--- src/rtl/hazard_ctrl_n.sv ---
// hazard_ctrl_n: pipeline hazard controller with forwarding, load-use stall, stall/flush chain and trap/IRQ redirect sequencing
// Optional feature macro: HAZARD_CTRL_IRQ_EN compiles in the interrupt drain FSM, epc and cause latch.
// Ports:
//   clk_i, rst_i                 clock, synchronous active-high reset
//   ex_*                         ID/EX sources, validity, branch request and target
//   st_*                         per post-EX register rd/flags/data/stall request (index 0 = EX/MEM1)
//   if_id_*, fetch_pc_i          PCs used to form the interrupt return address
//   trap_*                       trap/MRET from the last register
//   irq_*                        pending {mei, mti, msi} and global enable
//   fwd_*                        forwarding enables and data for rs1/rs2
//   stall_o, flush_o             per register: 0 IF/ID, 1 ID/EX, j+2 post-EX j
//   new_pc_*, pc_sel_o           fetch redirect (0 JUMP, 1 TRAP, 2 MEPC)
//   is_trap_o, csr_mret_o        CSR side-effect strobes
//   mcause_o, exc_pc_o           {irq, code} and mepc value on interrupt entry
//   ldu_stall_cnt_o              saturating load-use stall cycle count
module hazard_ctrl_n #(
   parameter int NSTG     = 3,
   parameter int LOAD_STG = 2,
   parameter int XLEN     = 32
) (
   input  logic                 clk_i,
   input  logic                 rst_i,
   input  logic [4:0]           ex_rs1_addr_i,
   input  logic [4:0]           ex_rs2_addr_i,
   input  logic                 ex_valid_i,
   input  logic [5*NSTG-1:0]    st_rd_addr_i,
   input  logic [NSTG-1:0]      st_write_rd_i,
   input  logic [NSTG-1:0]      st_is_load_i,
   input  logic [NSTG-1:0]      st_valid_i,
   input  logic [XLEN*NSTG-1:0] st_fwd_data_i,
   input  logic [NSTG-1:0]      st_stall_req_i,
   input  logic                 if_id_valid_i,
   input  logic [XLEN-1:0]      if_id_pc_i,
   input  logic [XLEN-1:0]      fetch_pc_i,
   input  logic                 ex_new_pc_en_i,
   input  logic [XLEN-1:0]      ex_new_pc_i,
   input  logic                 trap_i,
   input  logic                 trap_mret_i,
   input  logic [3:0]           trap_code_i,
   input  logic [2:0]           irq_pending_i,
   input  logic                 irq_global_en_i,
   output logic                 fwd_rs1_en_o,
   output logic                 fwd_rs2_en_o,
   output logic [XLEN-1:0]      fwd_rs1_data_o,
   output logic [XLEN-1:0]      fwd_rs2_data_o,
   output logic [NSTG+1:0]      stall_o,
   output logic [NSTG+1:0]      flush_o,
   output logic                 new_pc_en_o,
   output logic [1:0]           pc_sel_o,
   output logic [XLEN-1:0]      new_pc_o,
   output logic                 is_trap_o,
   output logic                 csr_mret_o,
   output logic [4:0]           mcause_o,
   output logic [XLEN-1:0]      exc_pc_o,
   output logic [31:0]          ldu_stall_cnt_o
);
   localparam logic [1:0] PC_JUMP = 2'd0;
   localparam logic [1:0] PC_TRAP = 2'd1;
   localparam logic [1:0] PC_MEPC = 2'd2;

   logic            w_haz1, w_haz2, w_hazard;
   logic            w_drain, w_take, w_branch;
   logic [4:0]      w_take_cause;
   logic [NSTG+1:0] w_stall, w_flush;
   logic [31:0]     r_cnt;

   // Walk from the oldest stage down so the youngest match overrides.
   // Hazard looks at the youngest writer regardless of its valid flag;
   // forwarding only takes eligible stages.
   always_comb begin
      fwd_rs1_en_o   = 1'b0;
      fwd_rs2_en_o   = 1'b0;
      fwd_rs1_data_o = '0;
      fwd_rs2_data_o = '0;
      w_haz1         = 1'b0;
      w_haz2         = 1'b0;
      for (int k = NSTG-1; k >= 0; k--) begin
         if (st_rd_addr_i[5*k +: 5] != 5'd0 && st_write_rd_i[k]) begin
            if (st_rd_addr_i[5*k +: 5] == ex_rs1_addr_i) begin
               w_haz1 = st_is_load_i[k] && (k < LOAD_STG);
               if (st_valid_i[k] && (!st_is_load_i[k] || k >= LOAD_STG)) begin
                  fwd_rs1_en_o   = 1'b1;
                  fwd_rs1_data_o = st_fwd_data_i[XLEN*k +: XLEN];
               end
            end
            if (st_rd_addr_i[5*k +: 5] == ex_rs2_addr_i) begin
               w_haz2 = st_is_load_i[k] && (k < LOAD_STG);
               if (st_valid_i[k] && (!st_is_load_i[k] || k >= LOAD_STG)) begin
                  fwd_rs2_en_o   = 1'b1;
                  fwd_rs2_data_o = st_fwd_data_i[XLEN*k +: XLEN];
               end
            end
         end
      end
   end

   assign w_hazard = ex_valid_i & (w_haz1 | w_haz2);

   // A held stage freezes everything upstream of it.
   always_comb begin
      w_stall = '0;
      for (int j = 0; j < NSTG; j++)
         w_stall[j+2] = |(st_stall_req_i >> j);
      w_stall[1] = w_hazard | w_stall[2];
      w_stall[0] = w_stall[1] | w_drain;
   end

   assign w_branch = ex_new_pc_en_i & ~w_stall[1];
   assign stall_o  = w_stall;
   assign flush_o  = w_flush;
   assign new_pc_o = ex_new_pc_i;

   always_comb begin
      w_flush     = '0;
      new_pc_en_o = 1'b0;
      pc_sel_o    = PC_JUMP;
      is_trap_o   = 1'b0;
      csr_mret_o  = 1'b0;
      mcause_o    = {1'b0, trap_code_i};
      // A bubble enters wherever a stalled register feeds a moving one.
      for (int j = 0; j <= NSTG; j++)
         w_flush[j+1] = w_stall[j] & ~w_stall[j+1];
      if (w_drain)
         w_flush[1] = 1'b1;
      if (trap_i) begin
         w_flush[NSTG:0] = '1;
         new_pc_en_o     = 1'b1;
         pc_sel_o        = trap_mret_i ? PC_MEPC : PC_TRAP;
         csr_mret_o      = trap_mret_i;
         is_trap_o       = ~trap_mret_i;
      end else if (w_take) begin
         w_flush[1:0] = '1;
         new_pc_en_o  = 1'b1;
         pc_sel_o     = PC_TRAP;
         is_trap_o    = 1'b1;
         mcause_o     = w_take_cause;
      end else if (w_branch && !w_drain) begin
         w_flush[1:0] = '1;
         new_pc_en_o  = 1'b1;
      end
      if (rst_i) begin
         new_pc_en_o = 1'b0;
         is_trap_o   = 1'b0;
         csr_mret_o  = 1'b0;
      end
   end

`ifdef HAZARD_CTRL_IRQ_EN
   typedef enum logic [1:0] {S_RUN, S_DRAIN, S_TAKE} state_t;
   state_t          r_state, w_next;
   logic [XLEN-1:0] r_epc;
   logic [3:0]      r_code;

   always_comb begin
      w_next = r_state;
      unique case (r_state)
         S_RUN:   if (irq_global_en_i && |irq_pending_i) w_next = S_DRAIN;
         S_DRAIN: if (!ex_valid_i && !(|st_valid_i)) w_next = S_TAKE;
         default: w_next = S_RUN;
      endcase
      if (trap_i)
         w_next = S_RUN;
   end

   always_ff @(posedge clk_i) begin
      if (rst_i) begin
         r_state <= S_RUN;
         r_epc   <= '0;
         r_code  <= '0;
      end else begin
         r_state <= w_next;
         if (r_state == S_RUN && w_next == S_DRAIN) begin
            r_epc  <= if_id_valid_i ? if_id_pc_i : fetch_pc_i;
            r_code <= irq_pending_i[2] ? 4'd11 : irq_pending_i[0] ? 4'd3 : 4'd7;
         end else if (w_drain && w_branch) begin
            // The branch target becomes the resume point instead of a redirect.
            r_epc <= ex_new_pc_i;
         end
      end
   end

   assign w_drain      = r_state == S_DRAIN;
   assign w_take       = r_state == S_TAKE;
   assign w_take_cause = {1'b1, r_code};
   assign exc_pc_o     = r_epc;
`else
   logic w_unused;
   assign w_unused     = ^{irq_pending_i, irq_global_en_i, if_id_valid_i, if_id_pc_i, fetch_pc_i};
   assign w_drain      = 1'b0;
   assign w_take       = 1'b0;
   assign w_take_cause = '0;
   assign exc_pc_o     = '0;
`endif

   always_ff @(posedge clk_i) begin
      if (rst_i)
         r_cnt <= '0;
      else if (w_hazard && !w_stall[2] && !(&r_cnt))
         r_cnt <= r_cnt + 32'd1;
   end

   assign ldu_stall_cnt_o = r_cnt;
endmodule

--- config.mk ---
export PLATFORM = asap7
export DESIGN_NAME = hazard_ctrl_n
export DESIGN_NICKNAME = d
export VERILOG_FILES = /design/src/rtl/hazard_ctrl_n.sv
export SDC_FILE = /design/constraint.sdc
export NUM_CORES = 1
export LEC_CHECK = 0
export BUFFER_PORTS_ARGS = -buffer_cell BUFx2_ASAP7_75t_R
export CAP_MARGIN = 20
export CELL_PAD_IN_SITES_DETAIL_PLACEMENT = 2
export CELL_PAD_IN_SITES_GLOBAL_PLACEMENT = 2
export CORE_MARGIN = 2.5
export CORE_UTILIZATION = 18
export CORNER = BC
export CTS_BUF_LIST = BUFx4_ASAP7_75t_R BUFx8_ASAP7_75t_R
export CTS_CLUSTER_DIAMETER = 5
export DETAILED_ROUTE_END_ITERATION = 8
export PLACE_DENSITY_LB_ADDON = 0.1
export SYNTH_ARGS = -nofsm -noshare
export SYNTH_HDL_FRONTEND = slang
export SYNTH_SLANG_ARGS = --single-unit
--- constraint.sdc ---
# times in ps, capacitances in fF
create_clock -name clk_i -period 360 [get_ports clk_i]
set_input_delay 90 -clock clk_i [delete_from_list [all_inputs] [get_ports clk_i]]
set_output_delay 90 -clock clk_i [all_outputs]
set_load 0.5 [all_outputs]
# Word-level counts from Yosys, hierarchy flattened

Index checks and enable logic that the tools add are counted.

Word-level logic and storage cells: 91
Register bits after elaboration: 32
Bits of input ports: 244
Output and inout port bits: 182

Bitwise gates (word level): 12
$add $sub $neg: 1
Equal/unequal tests: 6
Muxes and demuxes: 54
Reduce and logical (&&, ||, !) cells: 17

Operator list:

| cell                                           | count |
|---|---|
| 2-to-1 mux 32 bit                              | 17 |
| adder 32 x 1 -> 32 bit (second input constant) | 1 |
| 2-to-1 mux 1 bit                               | 32 |
| AND reduction 32 bit                           | 1 |
| == test 5 bit                                  | 6 |
| nonzero test 5 bit                             | 3 |
| 2-to-1 mux 2 bit                               | 5 |
| logical AND 1 bit                              | 7 |
| AND 1 bit                                      | 5 |
| NOT 1 bit                                      | 5 |
| zero test 1 bit                                | 4 |
| OR reduction 3 bit                             | 1 |
| bitwise OR 1 bit                               | 2 |
| OR reduction 2 bit                             | 1 |

# Longest topological paths before layout

Gate-level depths: netlist (run 1).

Depth in word-level cells: 13
Gate-level depth with buffers: 9

# Worst setup path after synthesis (run 1)

No wires, ideal clock.

Path kind: input to output
Start point: input port st_rd_addr_i[5]
End point: output port fwd_rs2_data_o[20]
Stages: 9
Data required time: 270.0 ps
Setup slack: -8.2 ps
Arrival time: 278.2 ps
Path through: OR5x1 -> AND4x1 -> AND4x1 -> INVx1 -> AND3x1 -> BUFx2 -> BUFx2 -> AO32x1 -> AO21x1

Longest elaborated chain between the ends: 6

Ends and longest elaborated chain:

| item                                                          | line   | source |
|---|---|---|
| start, declared                                               | 26     | `input logic [5*NSTG-1:0] st_rd_addr_i,` |
| == test 5 bit / nonzero test 5 bit (equally long branches)    | 86, 78 |  |
| 2-to-1 mux 32 bit / logical AND 1 bit (equally long branches) | 86, 78 |  |
| 2-to-1 mux 32 bit (*)                                         | 78     | `if (st_rd_addr_i[5*k +: 5] != 5'd0 && st_write_rd_i[k]) begin` |
| 2-to-1 mux 32 bit                                             | 88     | `if (st_valid_i[k] && (!st_is_load_i[k] \|\| k >= LOAD_STG)) begin` |
| 2-to-1 mux 32 bit                                             | 86     | `if (st_rd_addr_i[5*k +: 5] == ex_rs2_addr_i) begin` |
| 2-to-1 mux 32 bit (*)                                         | 78     |  |
| end, declared                                                 | 45     | `output logic [XLEN-1:0] fwd_rs2_data_o,` |

Every way passes the cells marked *; elsewhere a longest branch is shown, timed or not.

# Worst setup path in the final report (run 1)

Start point: input port st_rd_addr_i[9]
End point: output port fwd_rs2_data_o[13]

Same word-level chain as after synthesis.

==> impl_metrics.json, run 1 <==
{
  "status": "complete, but fails checks",
  "violations": "setup timing",
  "clk_latency_ps": 42,
  "endpoint_kind": "output port",
  "numCtsBuffers": 5,
  "power.leakage_nw": 66.77,
  "synthFlopType": "DFFHQNx1",
  "overflow": 0,
  "synth_cells": 586,
  "rows": 67,
  "tightest_slew_ps": 72.24,
  "start_kind": "input port",
  "crit_path_start": "st_rd_addr_i[9]",
  "finalSetupViolations": 23,
  "hpwl_mm": 2.778,
  "slew_viol_final": 0,
  "htreeDepth": 2,
  "gr-usage-all-layers_pct": 7.008,
  "drt-pass1-iter-count": 4,
  "netlist_area_um2": 61.11,
  "cap_violations": 0,
  "largest_reg_flops": 32,
  "power_uw": 366.4,
  "critPathRequiredTime_ps": 270,
  "arrival_ps": 274,
  "initial_utilization_pct": 18.40,
  "io_buffers": 250,
  "synth_seq_cells": 32,
  "yosys_warnings": 1,
  "cts_tree": "built",
  "place_ws_ps": -16.53,
  "setup_tns_ps": -36.00,
  "drive_gt1_share_pct": 56.59,
  "holdCritStartpoint": "ldu_stall_cnt_o[16]$_SDFFE_PP0P_",
  "core_um2": 332.1,
  "cts_root_buffer": "BUFx4",
  "drt.antenna.violating_nets": 0,
  "grt_pass1_wl_mm": 4.689,
  "grt_max_degree": 37,
  "cts.clk_slew.worst_paths_ps": 15,
  "clock_skew_ps": 2.742,
  "drtIter0Drc": 103,
  "cts.path.max_buffers": 2,
  "die_h_um": 23.42,
  "wire_per_inst_um": 3.509,
  "fillerInstances": 1880,
  "grt_pass1_vias": 7038,
  "io_pins": 426,
  "peakVddDrop_uv": 1628,
  "path_class": "input port to output port",
  "cp_max_fo": 6,
  "p_per_area_mw_per_mm2": 4186,
  "reg2reg_from": "ldu_stall_cnt_o[0]$_SDFFE_PP0P_",
  "finalWorstSetupSlack_ps": -4.080,
  "syn_avg_cell_area_um2": 0.1043,
  "syn_to_final_growth_pct": 43.23,
  "finalInstanceArea_um2": 87.52,
  "wirelength_mm": 3.372,
  "max_clock_freq_ghz": 2.747,
  "yosysSeqAreaShare_pct": 15.27,
  "viasPerCell": 7.132,
  "relSlewSlack_pct": 77.42,
  "final.period_utilization_pct": 101.1,
  "synth-async-reset-ratio_pct": 0,
  "hold_viol_final": 0,
  "grt_setup_unrepaired": "yes",
  "yosys.cell_types.count": 33,
  "placed_cell_area_um2": 81.49,
  "fin_crit_ps": 364.1,
  "routabilityCongestion": 0.5422,
  "hp-class": "flip-flop to flip-flop",
  "cts.sinks": 32,
  "die_x_um": 23.42,
  "n_antenna_cell": 0,
  "vias": 6854,
  "nets": 1071,
  "drc_errors": 0,
  "die_area_um2": 548.7
}
## worst max-delay path, stage by stage
cell and delay (ps):
BUFx12f 9, OR5x1 18, AND4x1 24, AND4x2 28, INVx2 7, AND3x4 23, BUFx6f 17, AO32x1 24
AO21x1 16, BUFx3 14
## cell usage in the layout (no fill, tap or decap), types with 3 or more instances in the layout
master and n:
BUFx2 178, BUFx3 96, AO21x1 83, AND2x2 71
AO32x1 60, INVx1 48, TIELOx1 33, DFFHQNx1 32
XNOR2x2 28, BUFx6f 27, OR3x1 21, AND3x1 19
OA21x2 14, OR4x1 11, AND4x1 11, NOR2x1 11
OA211x2 8, AND5x2 6, OR2x2 6, BUFx4f 6
AOI21x1 5, BUFx4 5, OR5x1 4, NAND2x1 4
AO221x1 4, AOI211x1 4, BUFx12f 4, OR3x2 3
OAI21x1 3
## layer usage
metal / up-vias / GRT usage (%) / wire length, um
M2: 3618 / 11.97 / 1093
M3: 464 / 12.72 / 1395
M5: 22 / 4.417 / 362
M7: - / 0 / 0
M6: 0 / 0.1646 / 6
M4: 238 / 5.596 / 514
M1: 2512 / - / -
## kinds of logic (layout without fill, tap and decap cells)
kind of cell	count (synthesis)	after routing	share of synthesized area [%]
flip-flops	32	32	15.27
XOR/XNOR	29	29	7.612
buffers and inverters	159	368	16.75
other	1	33	0.07158
AO/OA/AOI/OAI	186	186	32.62
AND/OR/NAND/NOR	179	179	27.68
## timing repair
action                     CTS  global route
setup buffers                3             2
gates cloned                 8             0
gates resized for setup     93            55
hold buffers                 0             0
pin swaps                   48            40
setup endpoints to repair   66            67
## power by group
| part | leakage (nW) | switching (mW) | internal, mW |
|---|---|---|---|
| registers | 5.28 | 0.0000317 | 0.134 |
| clock network | 0.685 | 0.0464 | 0.0581 |
| logic | 60.8 | 0.0526 | 0.0755 |
| total | 66.8 | 0.0991 | 0.267 |
## path summary, 6_finish.rpt
| kind | cells after the start | end | slack, ps |
|---|---|---|---|
| setup / recovery | 10 | fwd_rs2_data_o[13] | -4 |
| setup reg to reg | 7 | ldu_stall_cnt_o[24]$_SDFFE_PP0P_ | 78 |
| hold / removal | 1 | ldu_stall_cnt_o[16]$_SDFFE_PP0P_ | 39 |
| hold reg to reg | 1 | ldu_stall_cnt_o[16]$_SDFFE_PP0P_ | 39 |
## per-stage QoR
step	hold WS, ps	cells	util [%]
after floorplan	37.23	618	-
after global placement	39.11	943	24.53
after detailed placement	39.26	943	24.53
after CTS	39.56	961	25.93
after global routing	40.86	961	26.35
final	39.23	961	26.35
## synth_stat cells, types with 5 or more instances
cell type  count  area [um2]
AND4x1        13       1.327
AO21x1        83       7.261
AND2x2        73       6.386
NAND2x1        5      0.4374
OR2x2          6      0.5249
AND3x1        21       1.837
OA21x2        14       1.429
AOI21x1        5      0.5832
OR3x1         22       1.925
OR4x1         11       1.123
INVx1         49       2.143
XNOR2x2       28       4.491
AND5x1         6      0.6998
BUFx2        109       7.946
NOR2x1        11      0.9623
DFFHQNx1      32       9.331
AO32x1        60       6.998
OA211x2        8      0.9331
## cell type report
class	instances	area [um2]	share of cell area (%)
Tap cell	134	3.907	4.464
Inverter	49	2.158	2.465
Timing Repair Buffer	312	27.18	31.05
Multi-Input combinational cell	394	42.65	48.73
Clock buffer	7	0.8602	0.9828
Sequential cell	32	9.331	10.66
Tie cell	33	1.443	1.649
(Power assumes the default switching activity.)
==> run 2, diff against run 1 <==
--- a/config.mk
+++ b/config.mk
@@ -5,6 +5,7 @@
 export SDC_FILE = /design/constraint.sdc
 export NUM_CORES = 1
 export LEC_CHECK = 0
+export ABC_CLOCK_PERIOD_IN_PS = 360
 export BUFFER_PORTS_ARGS = -buffer_cell BUFx2_ASAP7_75t_R
 export CAP_MARGIN = 20
 export CELL_PAD_IN_SITES_DETAIL_PLACEMENT = 2
@@ -12,7 +13,6 @@
 export CORE_MARGIN = 2.5
 export CORE_UTILIZATION = 18
 export CORNER = BC
-export CTS_BUF_LIST = BUFx4_ASAP7_75t_R BUFx8_ASAP7_75t_R
 export CTS_CLUSTER_DIAMETER = 5
 export DETAILED_ROUTE_END_ITERATION = 8
 export PLACE_DENSITY_LB_ADDON = 0.1
==> impl_metrics.json, run 2 (same netlist as run 1, synthesis figures left out) <==
{
  "start_kind": "input port",
  "routabilityCongestion": 0.5422,
  "tightest_slew_ps": 72.02,
  "drtIter0Drc": 116,
  "cts_root_buffer": "BUFx4",
  "crit_path_start": "st_rd_addr_i[9]",
  "p_per_area_mw_per_mm2": 4070,
  "drt.antenna.violating_nets": 0,
  "power.leakage_nw": 66.64,
  "hold_viol_final": 0,
  "placed_cell_area_um2": 81.49,
  "n_antenna_cell": 0,
  "drc_errors": 0,
  "violations": "setup timing",
  "path_class": "input port to output port",
  "grt_setup_unrepaired": "yes",
  "r2r_cells": 7,
  "power_uw": 355.8,
  "hpwl_mm": 2.778,
  "vias": 6885,
  "hp-class": "flip-flop to flip-flop",
  "finalInstanceArea_um2": 87.41,
  "final_cell_mix": "BUFx2, BUFx3, AO21x1",
  "htreeDepth": 2,
  "cts.clk_slew.worst_paths_ps": 15,
  "gr-usage-all-layers_pct": 6.997,
  "largest_reg_flops": 32,
  "slew_viol_final": 0,
  "die_x_um": 23.42,
  "endpoint_kind": "output port",
  "core_um2": 332.1,
  "relSlewSlack_pct": 77.49,
  "setup.worst_path.end": "fwd_rs2_data_o[13]",
  "initial_utilization_pct": 18.40,
  "grt_pass1_wl_mm": 4.683,
  "r2r_setup_slack_ps": 77,
  "cp_max_fo": 6,
  "setup_tns_ps": -35.71,
  "final.period_utilization_pct": 101.1,
  "finalWorstSetupSlack_ps": -4.024,
  "reg2reg_from": "ldu_stall_cnt_o[0]$_SDFFE_PP0P_",
  "io_pins": 426,
  "finalSetupViolations": 23,
  "fin_cells": 961,
  "final_common_cell": "BUFx2",
  "max_clock_freq_ghz": 2.747,
  "nets": 1071,
  "wirelength_mm": 3.364,
  "arrival_ps": 274,
  "cts.sinks": 32,
  "fin_crit_ps": 364.0,
  "die_area_um2": 548.7,
  "dp_cells": 943,
  "wire_per_inst_um": 3.501,
  "die_h_um": 23.42,
  "syn_to_final_growth_pct": 43.04,
  "ctsHoldBuffers": 0,
  "grt_pass1_vias": 7041,
  "rows": 67,
  "viasPerCell": 7.164,
  "drive_gt1_share_pct": 56.59,
  "overflow": 0,
  "critPathRequiredTime_ps": 270,
  "fillerInstances": 1876,
  "cts.path.max_buffers": 2,
  "clock_skew_ps": 2.889,
  "cap_violations": 0,
  "io_buffers": 250,
  "reg2reg_to": "ldu_stall_cnt_o[24]$_SDFFE_PP0P_",
  "drt-pass1-iter-count": 4,
  "cts_tree": "built",
  "grt_max_degree": 37,
  "peakVddDrop_uv": 1643,
  "clk_latency_ps": 42,
  "final_util_pct": 26.32,
  "status": "complete, but fails checks",
  "numCtsBuffers": 5
}
==> run 2: area by class of cell <==
type	count	area [um2]	share of cell area [%]
Clock buffer	7	0.7436	0.8507
Inverter	49	2.158	2.469
Multi-Input combinational cell	394	42.65	48.79
Sequential cell	32	9.331	10.68
Tap cell	134	3.907	4.470
Tie cell	33	1.443	1.651
Timing Repair Buffer	312	27.18	31.09
==> run 2: worst min path at each step <==
stage | start | end | cells after the start
after floorplan | ldu_stall_cnt_o[31]$_SDFFE_PP0P_ | ldu_stall_cnt_o[31]$_SDFFE_PP0P_ | 1
after global placement | ldu_stall_cnt_o[16]$_SDFFE_PP0P_ | ldu_stall_cnt_o[16]$_SDFFE_PP0P_ | 1
after detailed placement | ldu_stall_cnt_o[16]$_SDFFE_PP0P_ | ldu_stall_cnt_o[16]$_SDFFE_PP0P_ | 1
after CTS | ldu_stall_cnt_o[16]$_SDFFE_PP0P_ | ldu_stall_cnt_o[16]$_SDFFE_PP0P_ | 1
after global routing | ldu_stall_cnt_o[31]$_SDFFE_PP0P_ | ldu_stall_cnt_o[31]$_SDFFE_PP0P_ | 1
final | ldu_stall_cnt_o[16]$_SDFFE_PP0P_ | ldu_stall_cnt_o[16]$_SDFFE_PP0P_ | 1
==> run 2: worst max-delay path: stages <==
cell and delay (ps):
BUFx12f 9, OR5x1 18, AND4x1 24, AND4x2 28, INVx2 7, AND3x4 23
BUFx6f 17, AO32x1 24, AO21x1 16, BUFx3 14
==> run 2: timing repair <==
action,in CTS,in global routing
cloned,8,0
endpoints found under the setup margin,66,67
setup buffers,3,2
gates resized for setup,93,55
pin swaps,48,40
==> run 2: power by group <==
group          total (mW)  internal (mW)  switching, mW
clock network      0.0940         0.0466         0.0473
logic               0.128         0.0755         0.0526
registers           0.134          0.134      0.0000317
total               0.356          0.256         0.0999
==> run 2: metal layers <==
layer	vias up	global-route usage, %	wire (um)	part of all wire (%)
M1	2512	-	-	-
M2	3617	11.97	1092	32
M3	495	12.68	1392	41
M4	239	5.596	514	15
M5	22	4.395	358	11
M6	0	0.1646	6	0.18
M7	-	0	0	0
==> run 2: stage by stage <==
step,setup slack [ps],hold slack [ps]
2_1_floorplan,0.5971,37.23
3_3_place_gp,-15.23,39.11
3_5_place_dp,-16.53,39.26
4_1_cts,-3.118,39.56
5_1_grt,-9.744,40.86
6_report,-4.024,39.23
==> run 3, diff against run 2 <==
--- a/config.mk
+++ b/config.mk
@@ -8,7 +8,7 @@
 export ABC_CLOCK_PERIOD_IN_PS = 360
 export BUFFER_PORTS_ARGS = -buffer_cell BUFx2_ASAP7_75t_R
 export CAP_MARGIN = 20
-export CELL_PAD_IN_SITES_DETAIL_PLACEMENT = 2
+export CELL_PAD_IN_SITES_DETAIL_PLACEMENT = 1
 export CELL_PAD_IN_SITES_GLOBAL_PLACEMENT = 2
 export CORE_MARGIN = 2.5
 export CORE_UTILIZATION = 18
@@ -16,6 +16,7 @@
 export CTS_CLUSTER_DIAMETER = 5
 export DETAILED_ROUTE_END_ITERATION = 8
 export PLACE_DENSITY_LB_ADDON = 0.1
+export SETUP_SLACK_MARGIN = 2.0
 export SYNTH_ARGS = -nofsm -noshare
 export SYNTH_HDL_FRONTEND = slang
 export SYNTH_SLANG_ARGS = --single-unit
==> impl_metrics.json, run 3 (same netlist as run 1, synthesis figures left out) <==
{
  "reg2reg_from": "ldu_stall_cnt_o[0]$_SDFFE_PP0P_",
  "initial_utilization_pct": 18.40,
  "status": "complete, but fails checks",
  "cts.path.max_buffers": 2,
  "seqCellArea_um2": 9.331,
  "fin_cells": 964,
  "relSlewSlack_pct": 78.12,
  "peakVddDrop_uv": 2320,
  "internal_power_uw": 269.2,
  "switching_share_pct": 27.61,
  "io_buffers": 250,
  "gr-usage-all-layers_pct": 6.626,
  "cp_max_fo": 6,
  "drive_gt1_share_pct": 56.75,
  "hold_viol_final": 0,
  "grt_setup_unrepaired": "yes",
  "clock_skew_ps": 2.728,
  "p_seq_share_pct": 35.9,
  "nets": 1073,
  "dp_cells": 937,
  "max_clock_freq_ghz": 2.716,
  "drt-pass1-iter-count": 4,
  "final_cell_mix": "BUFx2, BUFx3, AO21x1",
  "die_x_um": 23.42,
  "drtIter0Drc": 154,
  "tightest_slew_ps": 70.00,
  "r2r_setup_slack_ps": 80,
  "fillerInstances": 1937,
  "vias": 6804,
  "largest_reg_flops": 32,
  "htreeDepth": 2,
  "syn_to_final_growth_pct": 46.46,
  "grt_max_degree": 34,
  "die_h_um": 23.42,
  "start_kind": "input port",
  "cts_tree": "built",
  "wirelength_mm": 3.272,
  "routabilityCongestion": 0.5536,
  "final.period_utilization_pct": 102.3,
  "cts.clk_slew.worst_paths_ps": 16,
  "hold_depth": 1,
  "clkPwrFrac_pct": 28.7,
  "holdCritStartpoint": "ldu_stall_cnt_o[16]$_SDFFE_PP0P_",
  "n_antenna_cell": 0,
  "rows": 67,
  "hpwl_mm": 2.666,
  "finalWorstSetupSlack_ps": -8.185,
  "grt_pass1_wl_mm": 4.451,
  "cts.sinks": 32,
  "io_pins": 426,
  "drc_errors": 0,
  "hold_path_end": "ldu_stall_cnt_o[16]$_SDFFE_PP0P_",
  "slew_viol_final": 0,
  "multi_input_area_um2": 43.13,
  "viasPerCell": 7.058,
  "final_common_cell": "BUFx2",
  "drt.antenna.violating_nets": 0,
  "switchingPower_uw": 102.7,
  "violations": "setup timing",
  "power_uw": 371.9,
  "numCtsBuffers": 5,
  "reg2reg_to": "ldu_stall_cnt_o[24]$_SDFFE_PP0P_",
  "hp-class": "flip-flop to flip-flop",
  "fin_crit_ps": 368.2,
  "cap_violations": 0,
  "cts_root_buffer": "BUFx4",
  "wire_per_inst_um": 3.394,
  "grt_pass1_vias": 6859,
  "core_um2": 332.1,
  "clk_latency_ps": 42,
  "endpoint_kind": "output port",
  "r2r_cells": 7,
  "finalSetupViolations": 34,
  "arrival_ps": 278,
  "critPathRequiredTime_ps": 270,
  "power.leakage_nw": 69.63,
  "overflow": 0,
  "path_class": "input port to output port",
  "pwr-share-comb_pct": 35.4,
  "p_per_area_mw_per_mm2": 4156,
  "ctsHoldBuffers": 0,
  "die_area_um2": 548.7
}
## run 3: cell types whose count changed in the layout (fill, tap and decap cells not counted), sizes merged
cell	previous run	this run
BUF	319	321
INV	49	50
## run 3: how the worst max path moves through the flow
stage	startpoint	cells after the start	end
floorplan	st_rd_addr_i[5]	9	fwd_rs2_data_o[20]
finish	st_rd_addr_i[9]	10	fwd_rs2_data_o[25]
global route	st_rd_addr_i[9]	10	fwd_rs2_data_o[25]
global placement	st_rd_addr_i[5]	10	fwd_rs2_data_o[25]
CTS	st_rd_addr_i[2]	9	new_pc_en_o
detailed placement	ex_rs1_addr_i[4]	9	new_pc_en_o
## run 3: repair_timing
action / in CTS / in global routing
setup buffers: 2 / 7
pin swaps: 49 / 61
gates resized for setup: 124 / 66
gates cloned: 5 / 6
endpoints found under the setup margin: 66 / 66
## run 3: worst max-delay path, cell delays in order
cell and delay [ps]:
BUFx12f 9, OR5x1 17, AND4x1 27, AND4x2 31
INVx2 7, AND3x4 22, BUFx6f 17, AO32x1 23
AO21x1 15, BUFx3 14
## run 3: metrics by stage
stage          hold slack, ps  setup slack (ps)  instance area (um2)  util (%)  setup TNS, ps
6_report                39.36            -8.185                89.49     26.94         -140.3
3_5_place_dp            39.32            -14.27                81.14     24.43         -538.4
5_1_grt                 40.98            -12.01                89.49     26.94         -407.5
3_3_place_gp            39.11            -13.59                81.14     24.43         -530.4
4_1_cts                 39.56            -5.603                86.23     25.96         -112.2
2_1_floorplan           37.23             4.398                62.58         -              0
## run 3: metal layers
layer	wire length [um]	up-vias	track usage [%]	share of wire [%]
M1	-	2517	-	-
M2	1035	3572	11.02	32
M3	1360	465	11.79	42
M4	510	224	5.672	16
M5	356	24	4.417	11
M6	10	2	0.2085	0.31
M7	0	-	0	0
## run 3: layout make-up
type | count | area share, %
Multi-Input combinational cell | 394 | 48.19
Inverter | 49 | 2.411
Sequential cell | 32 | 10.43
Clock buffer | 7 | 0.9123
Tap cell | 134 | 4.366
Tie cell | 33 | 1.613
Timing Repair Buffer | 314 | 32.00
Clock inverter | 1 | 0.08146
## run 3: power by group through the flow
stage          registers (mW)  clock network [mW]  logic (mW)
5_1_grt                 0.133               0.113       0.138
3_3_place_gp            0.138                   0       0.111
6_report                0.134               0.107       0.132
2_1_floorplan           0.138                   0      0.0647
3_5_place_dp            0.138                   0       0.113
4_1_cts                 0.134               0.109       0.125
